[src/rtl/time_set_ctrl.sv]
// Time-setting controller: sequences every write into the time-keeping core,
// running the button-driven manual edit session and arbitrating UART time loads.
module time_set_ctrl #(
  parameter int unsigned TIMEOUT_CYCLES = 1_000_000_000
) (
  input  logic       clk,
  input  logic       rst,
  input  logic       btn_mode,
  input  logic       btn_up,
  input  logic       btn_down,
  input  logic [3:0] actual_month,
  input  logic [4:0] actual_day,
  input  logic [4:0] actual_hour,
  input  logic [5:0] actual_min,
  input  logic       uart_valid,
  output logic       uart_ready,
  input  logic [3:0] uart_month,
  input  logic [4:0] uart_day,
  input  logic [4:0] uart_hour,
  input  logic [5:0] uart_min,
  input  logic [5:0] uart_sec,
  output logic       uart_err,
  output logic       load_settings,
  output logic [3:0] load_month,
  output logic [4:0] load_day,
  output logic [4:0] load_hour,
  output logic [5:0] load_min,
  output logic [5:0] load_sec,
  output logic [2:0] edit_field,
  output logic       busy
);

  localparam int unsigned CNT_W = $clog2(TIMEOUT_CYCLES);
  localparam logic [CNT_W-1:0] CNT_LAST = CNT_W'(TIMEOUT_CYCLES - 1);
  localparam logic [CNT_W-1:0] CNT_ONE  = CNT_W'(1);

  typedef enum logic [2:0] {
    S_IDLE,
    S_SET_MONTH,
    S_SET_DAY,
    S_SET_HOUR,
    S_SET_MIN,
    S_COMMIT,
    S_UART_CHK
  } state_e;

  // No leap years: February is always 28 days.
  function automatic logic [4:0] days_in_month(input logic [3:0] month);
    case (month)
      4'd2:                    days_in_month = 5'd28;
      4'd4, 4'd6, 4'd9, 4'd11: days_in_month = 5'd30;
      default:                 days_in_month = 5'd31;
    endcase
  endfunction

  state_e           state_q, state_d;
  logic             mode_q, up_q, down_q;
  logic [CNT_W-1:0] cnt_q, cnt_d;
  logic [3:0]       edit_month_q, edit_month_d;
  logic [4:0]       edit_day_q, edit_day_d;
  logic [4:0]       edit_hour_q, edit_hour_d;
  logic [5:0]       edit_min_q, edit_min_d;
  logic             load_settings_q, load_settings_d;
  logic             uart_err_q, uart_err_d;
  logic [3:0]       load_month_q, load_month_d;
  logic [4:0]       load_day_q, load_day_d;
  logic [4:0]       load_hour_q, load_hour_d;
  logic [5:0]       load_min_q, load_min_d;
  logic [5:0]       load_sec_q, load_sec_d;

  logic mode_edge, up_edge, down_edge, any_edge, step_up, step_dn;
  logic uart_ok;
  logic [4:0] edit_dim;

  assign mode_edge = btn_mode & ~mode_q;
  assign up_edge   = btn_up & ~up_q;
  assign down_edge = btn_down & ~down_q;
  assign any_edge  = mode_edge | up_edge | down_edge;
  // Mode outranks up/down, and opposing up/down edges cancel.
  assign step_up   = up_edge & ~down_edge & ~mode_edge;
  assign step_dn   = down_edge & ~up_edge & ~mode_edge;
  assign edit_dim  = days_in_month(edit_month_q);

  assign uart_ok = (uart_month >= 4'd1) && (uart_month <= 4'd12) &&
                   (uart_day >= 5'd1) && (uart_day <= days_in_month(uart_month)) &&
                   (uart_hour <= 5'd23) && (uart_min <= 6'd59) && (uart_sec <= 6'd59);

  always_comb begin
    // NOTE: every signal gets a default before the case so no path can infer a latch.
    state_d         = state_q;
    cnt_d           = '0;
    edit_month_d    = edit_month_q;
    edit_day_d      = edit_day_q;
    edit_hour_d     = edit_hour_q;
    edit_min_d      = edit_min_q;
    load_settings_d = 1'b0;
    uart_err_d      = 1'b0;
    load_month_d    = load_month_q;
    load_day_d      = load_day_q;
    load_hour_d     = load_hour_q;
    load_min_d      = load_min_q;
    load_sec_d      = load_sec_q;

    // Shared inactivity handling for all edit states; mode edges below override state_d.
    if (state_q inside {S_SET_MONTH, S_SET_DAY, S_SET_HOUR, S_SET_MIN}) begin
      if (any_edge) begin
        cnt_d = '0;
      end else if (cnt_q == CNT_LAST) begin
        state_d = S_IDLE;
      end else begin
        cnt_d = cnt_q + CNT_ONE;
      end
    end

    case (state_q)
      S_IDLE: begin
        if (uart_valid) begin
          // The record is range-checked as it is accepted so the strobe lands in UART_CHK.
          state_d = S_UART_CHK;
          if (uart_ok) begin
            load_settings_d = 1'b1;
            load_month_d    = uart_month;
            load_day_d      = uart_day;
            load_hour_d     = uart_hour;
            load_min_d      = uart_min;
            load_sec_d      = uart_sec;
          end else begin
            uart_err_d = 1'b1;
          end
        end else if (mode_edge) begin
          state_d      = S_SET_MONTH;
          edit_month_d = actual_month;
          edit_day_d   = actual_day;
          edit_hour_d  = actual_hour;
          edit_min_d   = actual_min;
        end
      end

      S_SET_MONTH: begin
        if (mode_edge) begin
          state_d = S_SET_DAY;
          if (edit_day_q > edit_dim) edit_day_d = edit_dim;
        end else if (step_up) begin
          edit_month_d = (edit_month_q >= 4'd12) ? 4'd1 : edit_month_q + 4'd1;
        end else if (step_dn) begin
          edit_month_d = (edit_month_q <= 4'd1) ? 4'd12 : edit_month_q - 4'd1;
        end
      end

      S_SET_DAY: begin
        if (mode_edge) begin
          state_d = S_SET_HOUR;
        end else if (step_up) begin
          edit_day_d = (edit_day_q >= edit_dim) ? 5'd1 : edit_day_q + 5'd1;
        end else if (step_dn) begin
          edit_day_d = (edit_day_q <= 5'd1) ? edit_dim : edit_day_q - 5'd1;
        end
      end

      S_SET_HOUR: begin
        if (mode_edge) begin
          state_d = S_SET_MIN;
        end else if (step_up) begin
          edit_hour_d = (edit_hour_q >= 5'd23) ? 5'd0 : edit_hour_q + 5'd1;
        end else if (step_dn) begin
          edit_hour_d = (edit_hour_q == 5'd0) ? 5'd23 : edit_hour_q - 5'd1;
        end
      end

      S_SET_MIN: begin
        if (mode_edge) begin
          state_d         = S_COMMIT;
          load_settings_d = 1'b1;
          load_month_d    = edit_month_q;
          load_day_d      = edit_day_q;
          load_hour_d     = edit_hour_q;
          load_min_d      = edit_min_q;
          load_sec_d      = 6'd0;
        end else if (step_up) begin
          edit_min_d = (edit_min_q >= 6'd59) ? 6'd0 : edit_min_q + 6'd1;
        end else if (step_dn) begin
          edit_min_d = (edit_min_q == 6'd0) ? 6'd59 : edit_min_q - 6'd1;
        end
      end

      S_COMMIT, S_UART_CHK: state_d = S_IDLE;

      default: state_d = S_IDLE;
    endcase
  end

  // NOTE: sequential state uses non-blocking assignments so every flop samples pre-edge values.
  always_ff @(posedge clk or negedge rst) begin
    if (!rst) begin
      state_q         <= S_IDLE;
      mode_q          <= 1'b0;
      up_q            <= 1'b0;
      down_q          <= 1'b0;
      cnt_q           <= '0;
      edit_month_q    <= 4'd1;
      edit_day_q      <= 5'd1;
      edit_hour_q     <= 5'd0;
      edit_min_q      <= 6'd0;
      load_settings_q <= 1'b0;
      uart_err_q      <= 1'b0;
      load_month_q    <= 4'd1;
      load_day_q      <= 5'd1;
      load_hour_q     <= 5'd0;
      load_min_q      <= 6'd0;
      load_sec_q      <= 6'd0;
    end else begin
      state_q         <= state_d;
      mode_q          <= btn_mode;
      up_q            <= btn_up;
      down_q          <= btn_down;
      cnt_q           <= cnt_d;
      edit_month_q    <= edit_month_d;
      edit_day_q      <= edit_day_d;
      edit_hour_q     <= edit_hour_d;
      edit_min_q      <= edit_min_d;
      load_settings_q <= load_settings_d;
      uart_err_q      <= uart_err_d;
      load_month_q    <= load_month_d;
      load_day_q      <= load_day_d;
      load_hour_q     <= load_hour_d;
      load_min_q      <= load_min_d;
      load_sec_q      <= load_sec_d;
    end
  end

  always_comb begin
    edit_field = 3'd0;
    case (state_q)
      S_SET_MONTH: edit_field = 3'd1;
      S_SET_DAY:   edit_field = 3'd2;
      S_SET_HOUR:  edit_field = 3'd3;
      S_SET_MIN:   edit_field = 3'd4;
      default:     edit_field = 3'd0;
    endcase
  end

  assign uart_ready    = (state_q == S_IDLE);
  assign busy          = (state_q != S_IDLE);
  assign uart_err      = uart_err_q;
  assign load_settings = load_settings_q;
  assign load_month    = load_month_q;
  assign load_day      = load_day_q;
  assign load_hour     = load_hour_q;
  assign load_min      = load_min_q;
  assign load_sec      = load_sec_q;

endmodule

[config.mk]
export PLATFORM = ihp-sg13g2
export DESIGN_NAME = time_set_ctrl
export DESIGN_NICKNAME = d
export VERILOG_FILES = /design/src/rtl/time_set_ctrl.sv
export SDC_FILE = /design/constraint.sdc
export NUM_CORES = 1
export LEC_CHECK = 0
export ABC_AREA = 1
export BUFFER_PORTS_ARGS = -buffer_cell sg13g2_buf_1
export CAP_MARGIN = 20
export CORE_ASPECT_RATIO = 1.25
export CORE_MARGIN = 25
export CORE_UTILIZATION = 60
export DETAILED_ROUTE_END_ITERATION = 10
export HOLD_SLACK_MARGIN = 0.05
export PLACE_DENSITY = 0.86
export RECOVER_POWER = 50
export SYNTH_ARGS = -nofsm -noshare
export SYNTH_HDL_FRONTEND = slang
export SYNTH_SLANG_ARGS = --single-unit
[constraint.sdc]
create_clock -name clk -period 3.2 [get_ports clk]
set_input_delay 0.8 -clock clk [delete_from_list [all_inputs] [get_ports clk]]
set_output_delay 0.8 -clock clk [all_outputs]
set_load 0.005 [all_outputs]
# After elaboration in Yosys (flattened, before gate mapping)
# Cells that the tools add are included.
# W data, S select, Z words.
[word_totals]
register_bits = 84
input_bits = 52
wordCells = 183
[classes]
add_sub_neg = 9
order_cmp = 14
eq_ne = 30
muxes = 77
n_bitwise = 15
reduce_logical = 22
[ops]
columns = ["operator", "count"]
rows = [
  ["$mux W5", 22],
  ["$mux W30", 3],
  ["$mux W6", 13],
  ["$mux W4", 10],
  ["$pmux W6 S2", 3],
  ["$add A30 B1 Y30 const B", 1],
  ["$eq A30 B30 Y1 const B", 1],
  ["$pmux W5 S2", 3],
  ["$mux W3", 9],
  ["$eq A4 B3 Y1 const B", 4],
  ["$eq A4 B4 Y1 const B", 4],
  ["$ne A2 B2 Y1 const B", 8],
  ["$pmux W4 S2", 2],
  ["$pmux W3 S5", 1],
  ["$pmux W5 S3", 1],
  ["$reduce_and A5 Y1", 3],
  ["$le A6 B6 Y1 const B", 2],
  ["$ne A3 B3 Y1 const B", 4],
  ["$pmux W3 S4", 1],
  ["$add A5 B1 Y5 const B", 2],
  ["$sub A5 B1 Y5 const B", 2],
  ["$eq A4 B2 Y1 const B", 2],
  ["$pmux W2 S2", 2],
  ["$reduce_or A4 Y1", 2],
  ["other kinds (34)", 62],
]

# Longest topological paths before layout
[logic_depth]
word_depth = 11
ltp_mapped = 13

# Least setup slack after synthesis
# OpenSTA, ideal clock, no wires.
[synth_timing]
kind = "input to register"
from = "in btn_mode"
to = "reg edit_day_q[3]"
setup_time_ps = 130
t_arrival_ps = 1989
t_required_ps = 3070
slack_ps = 1081
cell_stages = 12
n_path_buf = 3
cell_sequence = "nor2b_1 > inv_1 > nand2b_1 > nor2b_1 > buf_1 > inv_1 > buf_1 > buf_1 > a21oi_1 > o21ai_1 > nand3_1 > o21ai_1"
[synth_between]
elab_chain_cells = 6
word_cells_on_any_way = 12
cone_classes = "eq/ne (4); mux (3); bitwise (4); reduce/logical (1)"
[synth_lines]
columns = ["element", "line_no", "source"]
rows = [
  ["from (decl)", "8", "input logic btn_mode,"],
  ["$and A1 B1 Y1 (*)", "75", "assign mode_edge = btn_mode & ~mode_q;"],
  ["$not A1 Y1", "80, 81", ""],
  ["$and A1 B1 Y1", "80", "assign step_up = up_edge & ~down_edge & ~mode_edge;"],
  ["$mux W5", "153", "end else if (step_up) begin"],
  ["$mux W5", "151", "if (mode_edge) begin"],
  ["$pmux W5 S3", "115", "case (state_q)"],
  ["to (signal assigned)", "218", "edit_day_q <= edit_day_d;"],
  ["to (decl)", "60", "logic [4:0] edit_day_q, edit_day_d;"],
]
# Mark *: on every way between the ends. The rest lies on a longest branch, timed or not. The select of a mux whose other input is x is not followed.
# A chain may end at the register's enable or synchronous reset.

# Worst setup path after layout
[layout_timing]
from = "reg cnt_q[0]"
to = "reg cnt_q[29]"
[layout_between]
elab_chain_cells = 4
word_cells_on_any_way = 5
cone_classes = "add/sub (1); eq/ne (1); mux (3)"
[layout_lines]
columns = ["element", "line_no", "source"]
rows = [
  ["from (decl)", "58", "logic [CNT_W-1:0] cnt_q, cnt_d;"],
  ["from (signal assigned)", "216", "cnt_q <= cnt_d;"],
  ["$add A30 B1 Y30 / $eq A30 B30 Y1 (equally long branches)", "111, 108", ""],
  ["$mux W30 (*)", "108", "end else if (cnt_q == CNT_LAST) begin"],
  ["$mux W30 (*)", "106", "if (any_edge) begin"],
  ["$mux W30 (*)", "105", "if (state_q inside {S_SET_MONTH, S_SET_DAY, S_SET_HOUR, S_SET_MIN}) begin"],
  ["named net cnt_d[29]", "58", ""],
]
# Mark *: on every way through the listed nets, which the timed path passes. The rest lies on a longest branch.

==> summary.md <==
| Metric | Value |
|---|---|
| Cell Pwr Density | 383.4 nW/µm² |
| First-pass iteration count of the detailed router | 4 |
| Non-filler instance count after layout | 768 |
| Cts repair resizes | 0 |
| Die Area | 28950 µm² |
| Most common cell after layout, fill and taps aside | buf_1 |
| DRT iter0 DRCs | 380 |
| Highest Clock Rate | 403.0 MHz |
| Leak | 316.1 nW |
| Tmin final | 2.482 ns |
| Max-fanout violation count | 1 |
| RSZ-0062 raised after global routing | false |
| CTS Sinks | 84 |
| Initial Util | 61.20% |
| Hold depth | 1 |
| Worst-margin pin slew | 0.3344 ns |
| FP Rows | 35 |
| Syn Std Cell Area | 8627 µm² |
| Vias in the first global route | 4571 |
| Max IR drop VDD | 3589 µV |
| Placed cells | 739 |
| Nets | 810 |
| # setup viols final | 0 |
| Final Cycle Share | 77.55% |
| Post-CTS Setup Bufs | 0 |
| Net Count, Synth | 690 |
| P_sw | 0.001140 W |
| TNS Setup | 0 ns |
| XOR/XNOR Fraction of Synth Area | 1.346% |
| Worst skew pair latency | 0.33 ns |
| WL final | 18160 µm |
| Root buf cell | buf_4 |
| Fin. Hold Viols | 0 |
| Crit Path Category | flop to flop |
| Yosys warns | 1 |
| Core Region | 14100 µm² |
| Combinational fraction of design power | 29.5% |
| Gr ovfl total | 0 |
| Global Route Usage Sum | 8.704% |
| Sw Ratio | 30.30% |
| Die width | 157.3 µm |
| Max-cap violations | 0 |
| Global-route wire length before repair | 28910 µm |
| DRC Markers | 0 |
| CTS clock-pin slew for the worst setup and hold paths | 0.03 ns |
| Util after Layout | 69.59% |
| Largest family of logic cells by synthesized area | simple AND/OR/NAND/NOR gates |
| Mapped Cells | 638 |
| Via density | 6.145 |
| Count of state elements after synthesis | 84 |
| Antenna-violating nets left | 0 |
| Metal2 WL | 10080 µm |
| Compound-Gate Fraction of Synth Area | 15.67% |
| # IOs | 85 |
| Req. time, crit path | 3.41 ns |
| GPL Wtd Cong | 0.5299 |
| Seq/Total Area, Yosys | 47.70% |
| Mux contribution to synthesized area | 0.2103% |
| FF-to-FF path depth | 13 |
| Most frequent cells in the layout | buf_1, nor2_1, inv_1 |
| Hold-fix buffer count after cts | 0 |
| Sequential group share of total power | 52.7% |
| WL Metal4 | 899 µm |
| CTS tree | built |
| Status | finished with violations |
| Die height | 184.1 µm |
| Crit path DAT | 2.69 ns |
| Worst Skew | 0.006427 ns |
| Synth-to-layout area growth | 13.71% |
| Simple-Gate Fraction of Synth Area | 26.96% |
| Slew Limit Fails | 0 |
| Worst Hold Class | flop to flop |
| Worst slew margin | 86.67% |
| Detailed-placement wirelength estimate | 14660 µm |
| TritonCTS Buffers | 17 |
| Failing checks | max-fanout violations |
| Metal3 wire length | 7174 µm |
| Max Used Layer | Metal5 |
| Cell internal pwr | 0.002621 W |
| Layout cell share with drive strength beyond 1 | 2.734% |
| CP max FO | 4 |
| Port buffer count | 84 |
| Initial antenna violation count | 0 |
| CTS Buffer Depth | 2 |
| CP endpoint kind | flop |
| Number of diodes | 0 |
| Routed via count | 4719 |
| Synthesized area per cell | 13.52 µm² |
| Startpoint class of the critical path | flop |
| Clk network pwr share | 17.8% |
| N_taps | 0 |
| WL per Instance | 23.64 µm |
| Synth Flop Type | dfrbpq_1 |
| Netlist cell types | 22 |
| H-Tree Depth | 4 |
| Largest net degree at the start of global routing | 17 |
==> per-layer routing <==
metal / up-vias / GRT usage (%)
Metal2: 2115 / 23.79
Metal3: 183 / 12.25
Metal5: - / 0
Metal1: 2418 / -
Metal4: 3 / 0
==> power by group through the flow <==
stage | Sequential, W | Clock [W] | Combinational [W]
2_1_floorplan | 0.00195 | 0 | 0.000752
3_3_place_gp | 0.00198 | 0 | 0.00106
3_5_place_dp | 0.00200 | 0 | 0.00109
4_1_cts | 0.00198 | 0.000679 | 0.00111
5_1_grt | 0.00201 | 0.000723 | 0.00125
6_report | 0.00198 | 0.000670 | 0.00111
==> worst max-delay path, stage by stage (launching register included) <==
cell and delay, ns:
dfrbpq_1 0.21, nand3_1 0.14, nor3_1 0.22, nand4_1 0.24, nor3_2 0.16, nand4_1 0.21, nor3_2 0.17, nand4_1 0.20
nor3_2 0.16, nand4_1 0.24, nor3_2 0.18, nand3_1 0.12, nand2_1 0.06, a21oi_1 0.05
==> final cells by class <==
type	instances	area (µm²)
Clock buffer	17	391.9
Clock inverter	12	65.32
Inverter	94	511.7
Sequential cell	84	4115
Fill cell	692	4287
Multi-Input combinational cell	434	3805
Timing Repair Buffer	127	921.7
==> synthesized netlist by cell type, types with 4 or more instances <==
| library cell | number | area share (%) |
|---|---|---|
| nand2_1 | 64 | 5.4 |
| and2_1 | 4 | 0.42 |
| nand2b_1 | 10 | 1.1 |
| nand3_1 | 24 | 2.5 |
| inv_1 | 94 | 5.9 |
| nor3_2 | 5 | 0.95 |
| a21oi_1 | 64 | 6.7 |
| nor3_1 | 39 | 4.1 |
| nor2_1 | 107 | 9.0 |
| nor4_1 | 7 | 0.88 |
| nor2b_1 | 8 | 0.84 |
| dfrbpq_1 | 84 | 48 |
| nand4_1 | 12 | 1.5 |
| o21ai_1 | 64 | 6.7 |
| xnor2_1 | 8 | 1.3 |
| a221oi_1 | 6 | 1.0 |
| buf_1 | 26 | 2.2 |
| a22oi_1 | 6 | 0.75 |
==> metrics by stage <==
stage | area, µm² | total power [W] | setup WS [ns] | hold slack, ns
floorplan | 8627 | 0.002700 | 1.081 | 0.2586
global placement | 9360 | 0.003039 | 0.8710 | 0.2672
detailed placement | 9360 | 0.003087 | 0.8202 | 0.2858
CTS | 9818 | 0.003767 | 0.8074 | 0.2953
global route | 9810 | 0.003981 | 0.4658 | 0.3116
finish | 9810 | 0.003761 | 0.7183 | 0.2896
==> registers in the layout, summed over array words and instances, names as in the netlist, 3 cells and up <==
signal / cells
load_month: 4
cnt_q: 30
load_min: 6
load_sec: 6
state_q: 3
edit_min_q: 6
load_day: 5
edit_hour_q: 5
edit_month_q: 4
edit_day_q: 5
load_hour: 5
==> logic make-up (layout without fill, tap and decap cells) <==
| kind of cell | after synthesis | count (layout) |
|---|---|---|
| AOI/OAI and AO/OA | 143 | 143 |
| and+or+nand+nor | 282 | 282 |
| xor gates and xnor gates | 8 | 8 |
| muxes | 1 | 1 |
| DFF | 84 | 84 |
| buffers and inverters | 120 | 250 |
==> worst paths after layout <==
kind                                from               to  slack (ns)
worst max-delay path            cnt_q[0]        cnt_q[29]        0.72
worst min-delay path            cnt_q[0]         cnt_q[0]        0.29
worst max register to register  cnt_q[0]        cnt_q[29]        0.72
worst min register to register  cnt_q[0]         cnt_q[0]        0.29
max in group asynchronous            rst         cnt_q[0]        1.66
min in group asynchronous            rst  edit_month_q[1]        0.78
(Power assumes the default switching activity.)
